[src/rtl/mux4to1_pkg.sv]
// mux4to1_pkg: select code constants shared by the mux core and its register wrapper.
package mux4to1_pkg;

    localparam logic [1:0] SEL_A = 2'b00;
    localparam logic [1:0] SEL_B = 2'b01;
    localparam logic [1:0] SEL_C = 2'b10;
    localparam logic [1:0] SEL_D = 2'b11;

endpackage

[src/rtl/mux4to1_core.sv]
// mux4to1_core: purely combinational 4:1 word mux; one select code drives every bit.
module mux4to1_core
    import mux4to1_pkg::*;
#(
    parameter int WIDTH = 1
) (
    input  logic [WIDTH-1:0] a,
    input  logic [WIDTH-1:0] b,
    input  logic [WIDTH-1:0] c,
    input  logic [WIDTH-1:0] d,
    input  logic [1:0]       sel,
    output logic [WIDTH-1:0] y
);

    always_comb begin
        y = (sel == SEL_A) ? a :
            (sel == SEL_B) ? b :
            (sel == SEL_C) ? c : d;
    end

endmodule

[src/rtl/mux4to1.sv]
// mux4to1: 4:1 mux with registered output, registered select and a select-change pulse.
module mux4to1
    import mux4to1_pkg::*;
#(
    parameter int WIDTH = 1
) (
    input  logic             clk,
    input  logic             rst,
    input  logic [WIDTH-1:0] a,
    input  logic [WIDTH-1:0] b,
    input  logic [WIDTH-1:0] c,
    input  logic [WIDTH-1:0] d,
    input  logic             s1,
    input  logic             s2,
    output logic [WIDTH-1:0] y,
    output logic [WIDTH-1:0] y_q,
    output logic [1:0]       sel_q,
    output logic             sel_chg
);

    logic [1:0] sel;

    assign sel = {s1, s2};

    mux4to1_core #(.WIDTH(WIDTH)) u_core (
        .a   (a),
        .b   (b),
        .c   (c),
        .d   (d),
        .sel (sel),
        .y   (y)
    );

    // sel_q resets to SEL_A, so a non-zero select on the first edge after reset flags a change
    always_ff @(posedge clk or posedge rst) begin
        if (rst) begin
            y_q     <= '0;
            sel_q   <= SEL_A;
            sel_chg <= 1'b0;
        end else begin
            y_q     <= y;
            sel_q   <= sel;
            sel_chg <= (sel != sel_q);
        end
    end

endmodule

[config.mk]
export PLATFORM = asap7
export DESIGN_NAME = mux4to1
export DESIGN_NICKNAME = d
export VERILOG_FILES = /design/src/rtl/mux4to1_pkg.sv /design/src/rtl/mux4to1_core.sv /design/src/rtl/mux4to1.sv
export SDC_FILE = /design/constraint.sdc
export NUM_CORES = 1
export LEC_CHECK = 0
export BUFFER_PORTS_ARGS = -buffer_cell BUFx2_ASAP7_75t_R
export CAP_MARGIN = 20
export CORE_AREA = 1.5 1.5 5.6 5.8
export CORNER = WC
export DETAILED_ROUTE_END_ITERATION = 8
export DIE_AREA = 0 0 7.1 7.3
export PLACE_DENSITY_LB_ADDON = 0.25
export SETUP_SLACK_MARGIN = 30.0
export SYNTH_ARGS = -nofsm -noshare
export SYNTH_HDL_FRONTEND = slang
export SYNTH_HIERARCHICAL = 1
export SYNTH_MINIMUM_KEEP_SIZE = 0
export SYNTH_SLANG_ARGS = --single-unit
[constraint.sdc]
# times in ps, capacitances in fF
create_clock -name clk -period 530 [get_ports clk]
set_clock_uncertainty 15 [all_clocks]
set_input_delay 0 -clock clk [delete_from_list [all_inputs] [get_ports clk]]
set_output_delay 0 -clock clk [all_outputs]
set_load 1 [all_outputs]
* Word level (Yosys, flattened, before mapping) *
Cells that the tools add are included.
W data, S select, Z words.

operators by class
  equal/unequal tests = 3
  multiplexer cells = 3
  reductions and logical operators = 1

operator list
  operator              count
  $mux W1               3
  $eq A2 B1 Y1 const B  1
  $eq A2 B2 Y1 const B  1
  $logic_not A2 Y1      1
  $ne A2 B2 Y1          1

word-level totals
  register bits = 4
  input bits = 8
  output and inout bits = 5
  logic and storage cells = 10

* Depth between registers and ports, before layout *
Gate-level depths: netlist of the first run.

  depth in word-level cells = 4
  depth in mapped cells = 3
  gate-level depth less buffers = 3

* Cells and area by module *
The synthesis of the first run kept the hierarchy.

by module, submodules not included
  module        times used  cells an instance  area an instance (µm²)  sequential area each (µm²)
  mux4to1       1           13                 2.245                   1.516
  mux4to1_core  1           8                  0.685                   0.000

* Worst setup path before layout of the first run *
No wires, ideal clock.

  kind = reg2reg
  start = register sel_q[0]
  end = register sel_chg
  library setup time = 34.9 ps
  arrival time = 157.8 ps
  data required time = 480.1 ps
  path slack = 322.3 ps
  cell stages (with the launch flop) = 3
  path buffers = 0
  clock period less this slack = 207.7 ps
  path through = DFFASRHQNx1 > XOR2x2 > NAND2x2

between the ends
  longest elaborated chain between the ends = 1

ends and longest elaborated chain
  element                   RTL line       source
  start: declaration        mux4to1.sv:17  output logic [1:0] sel_q,
  start signal: assignment  mux4to1.sv:42  sel_q <= sel;
  $ne A2 B2 Y1              mux4to1.sv:43  sel_chg <= (sel != sel_q);
  end signal: assignment    mux4to1.sv:43
  end: declaration          mux4to1.sv:18  output logic sel_chg

Every way passes these cells.

* Final worst setup path of the first run *
  start = input port s2
  end = output port y

between the ends
  longest elaborated chain between the ends = 4
  elaborated cells on any way between the ends = 6
  classes of those cells = eq/ne: 2; mux: 3; reduce/logical: 1

ends and longest elaborated chain
  element             RTL line            source
  start: declaration  mux4to1.sv:14       input logic s2,
  $eq A2 B2 Y1        mux4to1_core.sv:18  (sel == SEL_C) ? c : d;
  $mux W1             mux4to1_core.sv:18
  $mux W1             mux4to1_core.sv:17  (sel == SEL_B) ? b :
  $mux W1 *           mux4to1_core.sv:16  y = (sel == SEL_A) ? a :
  end: declaration    mux4to1.sv:15       output logic [WIDTH-1:0] y,

Mark *: on every way between the ends. The rest lies on a longest branch, timed or not.

==> flow_metrics.py, run 1 <==
metrics = {
    "worst_setup_path": {
        "timing.critical_path.buf_inv": 5,
        "cp_top_family": "buffers and inverters",
        "startpoint_type": "primary input",
        "cp_max_fo": 4,
        "crit_type": "in2out",
        "crit_path_max_incr_delay_ps": 59,
        "slowest_stage": "OA211x2",
        "regToRegStartpoint": "sel_q[0]",
        "r2r_slack_ps": 321,
        "cp-end-kind": "output pin",
        "reg2reg_depth": 2,
        "worst_r2r_endpoint": "sel_chg",
        "endpoint": "y",
        "crit_top_cell": "BUFx2",
        "cp.depth": 7,
        "crit_required_ps": 515,
        "worstPathArrival_ps": 195,
        "critical_path.cell_chain": "BUFx2, BUFx2, BUFx2, INVx1, OA211x2, NOR2x2, BUFx2",
        "crit_path_start": "s2",
    },
    "yosys": {
        "ys.flop_type": "DFFASRHQNx1",
        "synth_most_common_cell": "INVx1",
        "synth_async_sr_flop_share_pct": 100.0,
        "ys_seq_elements": 4,
        "syn_area_um2": 2.931,
        "syn_inst": 21,
        "synth.distinct_cells": 8,
        "seq_area_frac_synth_pct": 51.74,
        "yosys-top-cells-count": "INVx1, DFFASRHQNx1, NAND2x1, OA211x2, XOR2x2",
        "synth.area.top_cells": "DFFASRHQNx1, INVx1, XOR2x2",
        "synth_warnings": 33,
        "synth_area_per_cell_um2": 0.1396,
        "synth.top_cell.area_share_pct": 51.74,
        "yosysTopAreaCell": "DFFASRHQNx1",
    },
    "cts": {
        "cts_buffer_depth": 2,
        "clkLatencyLatePin_ps": 49,
        "cts_tree": "built",
        "clk_pin_slew_worst_paths_ps": 14,
        "cts_buffers": 3,
        "clockRootBuffer": "BUFx2",
        "cts_max_level": 1,
        "postCtsSetupBuffers": 0,
        "clock_sinks": 4,
    },
    "final_layout": {
        "layout.nets": 59,
        "synthToLayoutAreaGrowth_pct": 96.49,
        "drive_gt1_share_pct": 63.27,
        "final_area_um2": 5.759,
        "insertedDiodeCount": 0,
    },
    "routing": {
        "first_pass_iters": 1,
        "drc_errors": 0,
        "wl_um": 66,
        "drtAntennaViolNets": 0,
        "viasPerCell": 3.203,
        "dr.first_iter.drc_count": 0,
        "wl_per_cell_um": 0.8354,
        "vias": 253,
    },
    "placement": {
        "place_hpwl_um": 52.60,
        "io_buffers": 12,
        "placed_area_um2": 4.811,
        "gp_congestion": 0.4573,
    },
    "die": {
        "rows": 15,
        "dieArea_um2": 51.83,
        "start_util_pct": 17.87,
        "fp.dieW_um": 7.100,
        "io_pins": 13,
        "core_area_um2": 16.40,
        "dieHeight_um": 7.300,
    },
    "sta": {
        "drv_slew": 0,
        "worst_pin_slew_ps": 45.35,
        "fin_crit_ps": 209.9,
        "hold_violations": 0,
        "finalSetupViolCount": 0,
        "fin_crit_sh_pct": 39.61,
        "final.setup.tns_ps": 0,
        "rsz0062_at_grt": "no",
        "fmax_mhz": 4764,
        "slew_headroom_pct": 85.83,
    },
    "power_and_ir_drop": {
        "power_density_nw_per_um2": 3264,
        "ir_worst_vdd_mv": 0.7161,
        "p_leak_nw": 46.17,
    },
    "outcome": {
        "outcome": "complete, no violations",
    },
    "run": {
        "drv_cap": 0,
    },
    "grt": {
        "grt_max_degree": 7,
        "track_usage_pct": 1.813,
        "grt_pass1_wl_um": 105,
        "grt_pass1_vias": 247,
        "grt_overflow": 0,
    },
    "min_path": {
        "hold_class": "in2reg",
    },
}
## state kept, by name, indices dropped and copies added (netlist names)
| register | count |
|---|---|
| sel_chg | 1 |
| y_q | 1 |
| sel_q | 2 |
## worst min-delay path by stage
stage,slack (ps),endpoint,start,depth (start not counted)
floorplan,-34,sel_q[0],s2,0
global placement,-0.2,sel_chg,rst,2
detailed placement,-0.08,sel_chg,rst,2
CTS,1,y_q,a,4
global route,2,y_q,a,4
finish,1,y_q,a,4
## layout by cell type, fill, tap and decap left out
cell	instances
BUFx2	25
DFFASRHQNx1	4
INVx1	8
NAND2x1	2
NAND2x2	1
NOR2x2	1
OA211x2	2
TIEHIx1	4
XOR2x2	2
## metal layers
metal	GRT usage, %	up-vias	wire, um
M1	-	110	-
M2	3.233	122	28
M3	3.026	16	25
M4	0.8110	5	7
M5	2.036	0	4
M6	0	0	0
M7	0	-	0
## cell families (layout without fill, tap and decap cells)
family                    count (synthesis)  in the layout  share of synthesized area [%]
buffers and inverters                     8             33                          11.94
DFF                                       4              4                          51.74
and+or+nand+nor                           4              4                          15.92
AOI/OAI and AO/OA                         2              2                          7.960
xor gates and xnor gates                  2              2                          10.95
other                                     1              4                          1.493
## layout make-up
class / count / area (um2)
Tie cell: 4 / 0.1750
Fill cell: 91 / 10.64
Timing Repair Buffer: 22 / 1.604
Multi-Input combinational cell: 8 / 1.021
Sequential cell: 4 / 1.516
Clock buffer: 3 / 0.2187
Inverter: 8 / 0.3499
Tap cell: 30 / 0.8748
## metrics by stage
step | cells | total power [mW] | utilization [%] | hold WS (ps) | setup slack [ps]
2_1_floorplan | 24 | 0.009012 | - | -33.86 | 322.3
4_1_cts | 79 | 0.01904 | 35.11 | 1.050 | 317.9
3_3_place_gp | 66 | 0.01088 | 29.33 | -0.2293 | 320.2
3_5_place_dp | 66 | 0.01091 | 29.33 | -0.07717 | 320.5
6_report | 79 | 0.01880 | 35.11 | 1.498 | 320.1
5_1_grt | 79 | 0.01965 | 35.11 | 2.120 | 310.6
## worst min-delay path, cell delays in order
cell and delay (ps):
BUFx2 23, INVx1 9, OA211x2 38, NOR2x2 16
## what timing repair did
item | in CTS | in global routing
setup endpoints to repair | 0 | 0
gates resized for setup | 0 | 0
hold buffers | 10 | 0
endpoints found under the hold margin | 8 | 0
## power breakdown
part | internal (mW) | total [mW] | switching [mW]
Sequential | 0.00642 | 0.00664 | 0.000207
Clock | 0.00443 | 0.00712 | 0.00269
Combinational | 0.00292 | 0.00504 | 0.00209
Total | 0.0138 | 0.0188 | 0.00499
Power figures use the tool's default switching activity.
==> run 2: changes to the inputs <==
clock period = 170 ps   (was 530 ps; I/O delays follow)
==> flow_metrics.py, run 2 (synthesis results as in run 1) <==
metrics = {
    "cts": {
        "clkLatencyLatePin_ps": 49,
        "clock_sinks": 4,
        "cts_buffers": 3,
        "cts_max_level": 1,
        "cts_tree": "built",
        "clk_pin_slew_worst_paths_ps": 15,
        "cts_buffer_depth": 2,
        "clockRootBuffer": "BUFx2",
    },
    "worst_setup_path": {
        "crit_type": "reg2out",
        "cp_max_fo": 2,
        "critical_path.cell_chain": "BUFx3, INVx2, BUFx3",
        "cp-end-kind": "output pin",
        "crit_required_ps": 155,
        "crit_path_max_incr_delay_ps": 95,
        "startpoint_type": "flip-flop",
        "crit_top_cell": "BUFx3",
        "worstPathArrival_ps": 214,
        "slowest_stage": "DFFASRHQNx1",
    },
    "final_layout": {
        "top_register": "sel_q",
        "synthToLayoutAreaGrowth_pct": 123.8,
        "reg_top3": "sel_q: 2 flops, sel_chg: 1 flops, y_q: 1 flops",
        "insertedDiodeCount": 0,
        "largest_reg_flops": 2,
        "final_area_um2": 6.561,
        "fillers": 103,
        "layout_common_cells": "BUFx2, BUFx3, INVx1",
        "layout.nets": 61,
        "drive_gt1_share_pct": 74.51,
        "layout_commonest_cell": "BUFx2",
    },
    "power_and_ir_drop": {
        "power_mw": 0.06347,
        "power_density_nw_per_um2": 9674,
        "ir_worst_vdd_mv": 1.979,
        "p_leak_nw": 63.38,
        "intPower_mw": 0.04693,
        "pwr-share-clk_pct": 34.9,
        "pwr-share-comb_pct": 32.5,
        "switchingPower_mw": 0.01648,
        "swShare_pct": 25.96,
        "p_seq_share_pct": 32.6,
    },
    "sta": {
        "finalSetupViolCount": 5,
        "fin_ws_ps": -58.50,
        "rsz0062_at_grt": "yes",
        "drv_slew": 0,
        "fin_crit_sh_pct": 134.4,
        "slew_headroom_pct": 85.49,
        "fmax_mhz": 4376,
        "worst_pin_slew_ps": 46.45,
        "final.setup.tns_ps": -200.3,
        "fin_crit_ps": 228.5,
        "hold_violations": 0,
    },
    "die": {
        "core_area_um2": 16.40,
        "dieArea_um2": 51.83,
        "io_pins": 13,
        "start_util_pct": 17.87,
        "dieHeight_um": 7.300,
        "rows": 15,
        "fp.dieW_um": 7.100,
    },
    "routing": {
        "vias": 263,
        "drtAntennaViolNets": 0,
        "wl_um": 65,
        "dr.first_iter.drc_count": 0,
        "drc_errors": 0,
        "first_pass_iters": 1,
        "wl_per_cell_um": 0.8025,
        "viasPerCell": 3.247,
    },
    "grt": {
        "track_usage_pct": 2.066,
        "grt_pass1_wl_um": 117,
        "grt_max_degree": 6,
        "grt_pass1_vias": 275,
        "grt_overflow": 0,
    },
    "placement": {
        "io_buffers": 12,
        "gp_congestion": 0.4573,
        "place_hpwl_um": 52.40,
        "placed_area_um2": 5.045,
    },
    "run": {
        "drv_cap": 0,
    },
    "outcome": {
        "outcome": "finished, violations left",
        "violations": "setup timing",
    },
    "min_path": {
        "hold_class": "in2reg",
    },
}
run 2: cell types whose count changed in the layout (fill, tap and decap cells not counted):
| cell | before | now |
|---|---|---|
| BUFx2 | 25 | 15 |
| NAND2x2 | 1 | 3 |
| BUFx3 | 0 | 8 |
| BUFx6f | 0 | 2 |
| BUFx4f | 0 | 1 |
| INVx1 | 8 | 5 |
| BUFx12f | 0 | 1 |
| NAND2x1 | 2 | 0 |
| INVx2 | 0 | 3 |
run 2: worst paths after layout:
check,end,cells after the start,slack [ps],startpoint
min reg2reg,sel_chg,2,96,sel_q[0]
max in group asynchronous,y_q,5,104,rst
min in group asynchronous,sel_chg,5,18,rst
min,sel_chg,4,3,s2
max reg2reg,sel_chg,2,-41,sel_q[0]
max,sel_q[0],3,-59,sel_q[0]
run 2: power groups by stage:
stage	sequential (mW)	clock (mW)	combinational [mW]
after global placement	0.0209	0	0.0139
after global routing	0.0208	0.0248	0.0218
after CTS	0.0207	0.0228	0.0204
after detailed placement	0.0209	0	0.0139
final	0.0207	0.0222	0.0206
after floorplan	0.0209	0	0.00717
run 2: critical path: cells and delay by family, from the launching register on:
family | cells | cell delay [ps]
DFF | 1 | 95
buffers and inverters | 3 | 69
run 2: area by class of cell:
cell class | instances | area, um2 | area share [%]
Timing Repair Buffer | 24 | 2.245 | 34.22
Tie cell | 4 | 0.1750 | 2.667
Clock buffer | 3 | 0.2187 | 3.333
Tap cell | 30 | 0.8748 | 13.33
Inverter | 8 | 0.3937 | 6.000
Multi-Input combinational cell | 8 | 1.137 | 17.33
Sequential cell | 4 | 1.516 | 23.11
run 2: per-layer routing:
metal  wire length, um  track usage (%)  part of all wire (%)  vias up
M1                   -                -                     -      114
M2                  20            3.153                    31      126
M3                  25            2.837                    38       18
M4                  13            1.865                    20        5
M5                   6            2.799                   9.2        0
M6                   0                0                     0        0
M7                   0                0                     0        -
run 2: per-stage QoR:
| stage | hold slack (ps) | setup slack, ps | utilization, % | std cells |
|---|---|---|---|---|
| 4_1_cts | 5.181 | -61.09 | 39.64 | 81 |
| 6_report | 3.357 | -58.50 | 40.00 | 81 |
| 2_1_floorplan | -33.86 | -36.46 | - | 24 |
| 3_3_place_gp | -0.3626 | -39.10 | 30.76 | 69 |
| 5_1_grt | 1.125 | -68.53 | 40.00 | 81 |
| 3_5_place_dp | -0.08094 | -39.99 | 30.76 | 69 |
run 2: what timing repair did:
action                     CTS  global route
hold buffers                 8             0
pin swaps                    7             4
setup endpoints to repair    6             6
gates resized for setup     22             2
hold endpoints to repair     7             0
setup buffers                1             0
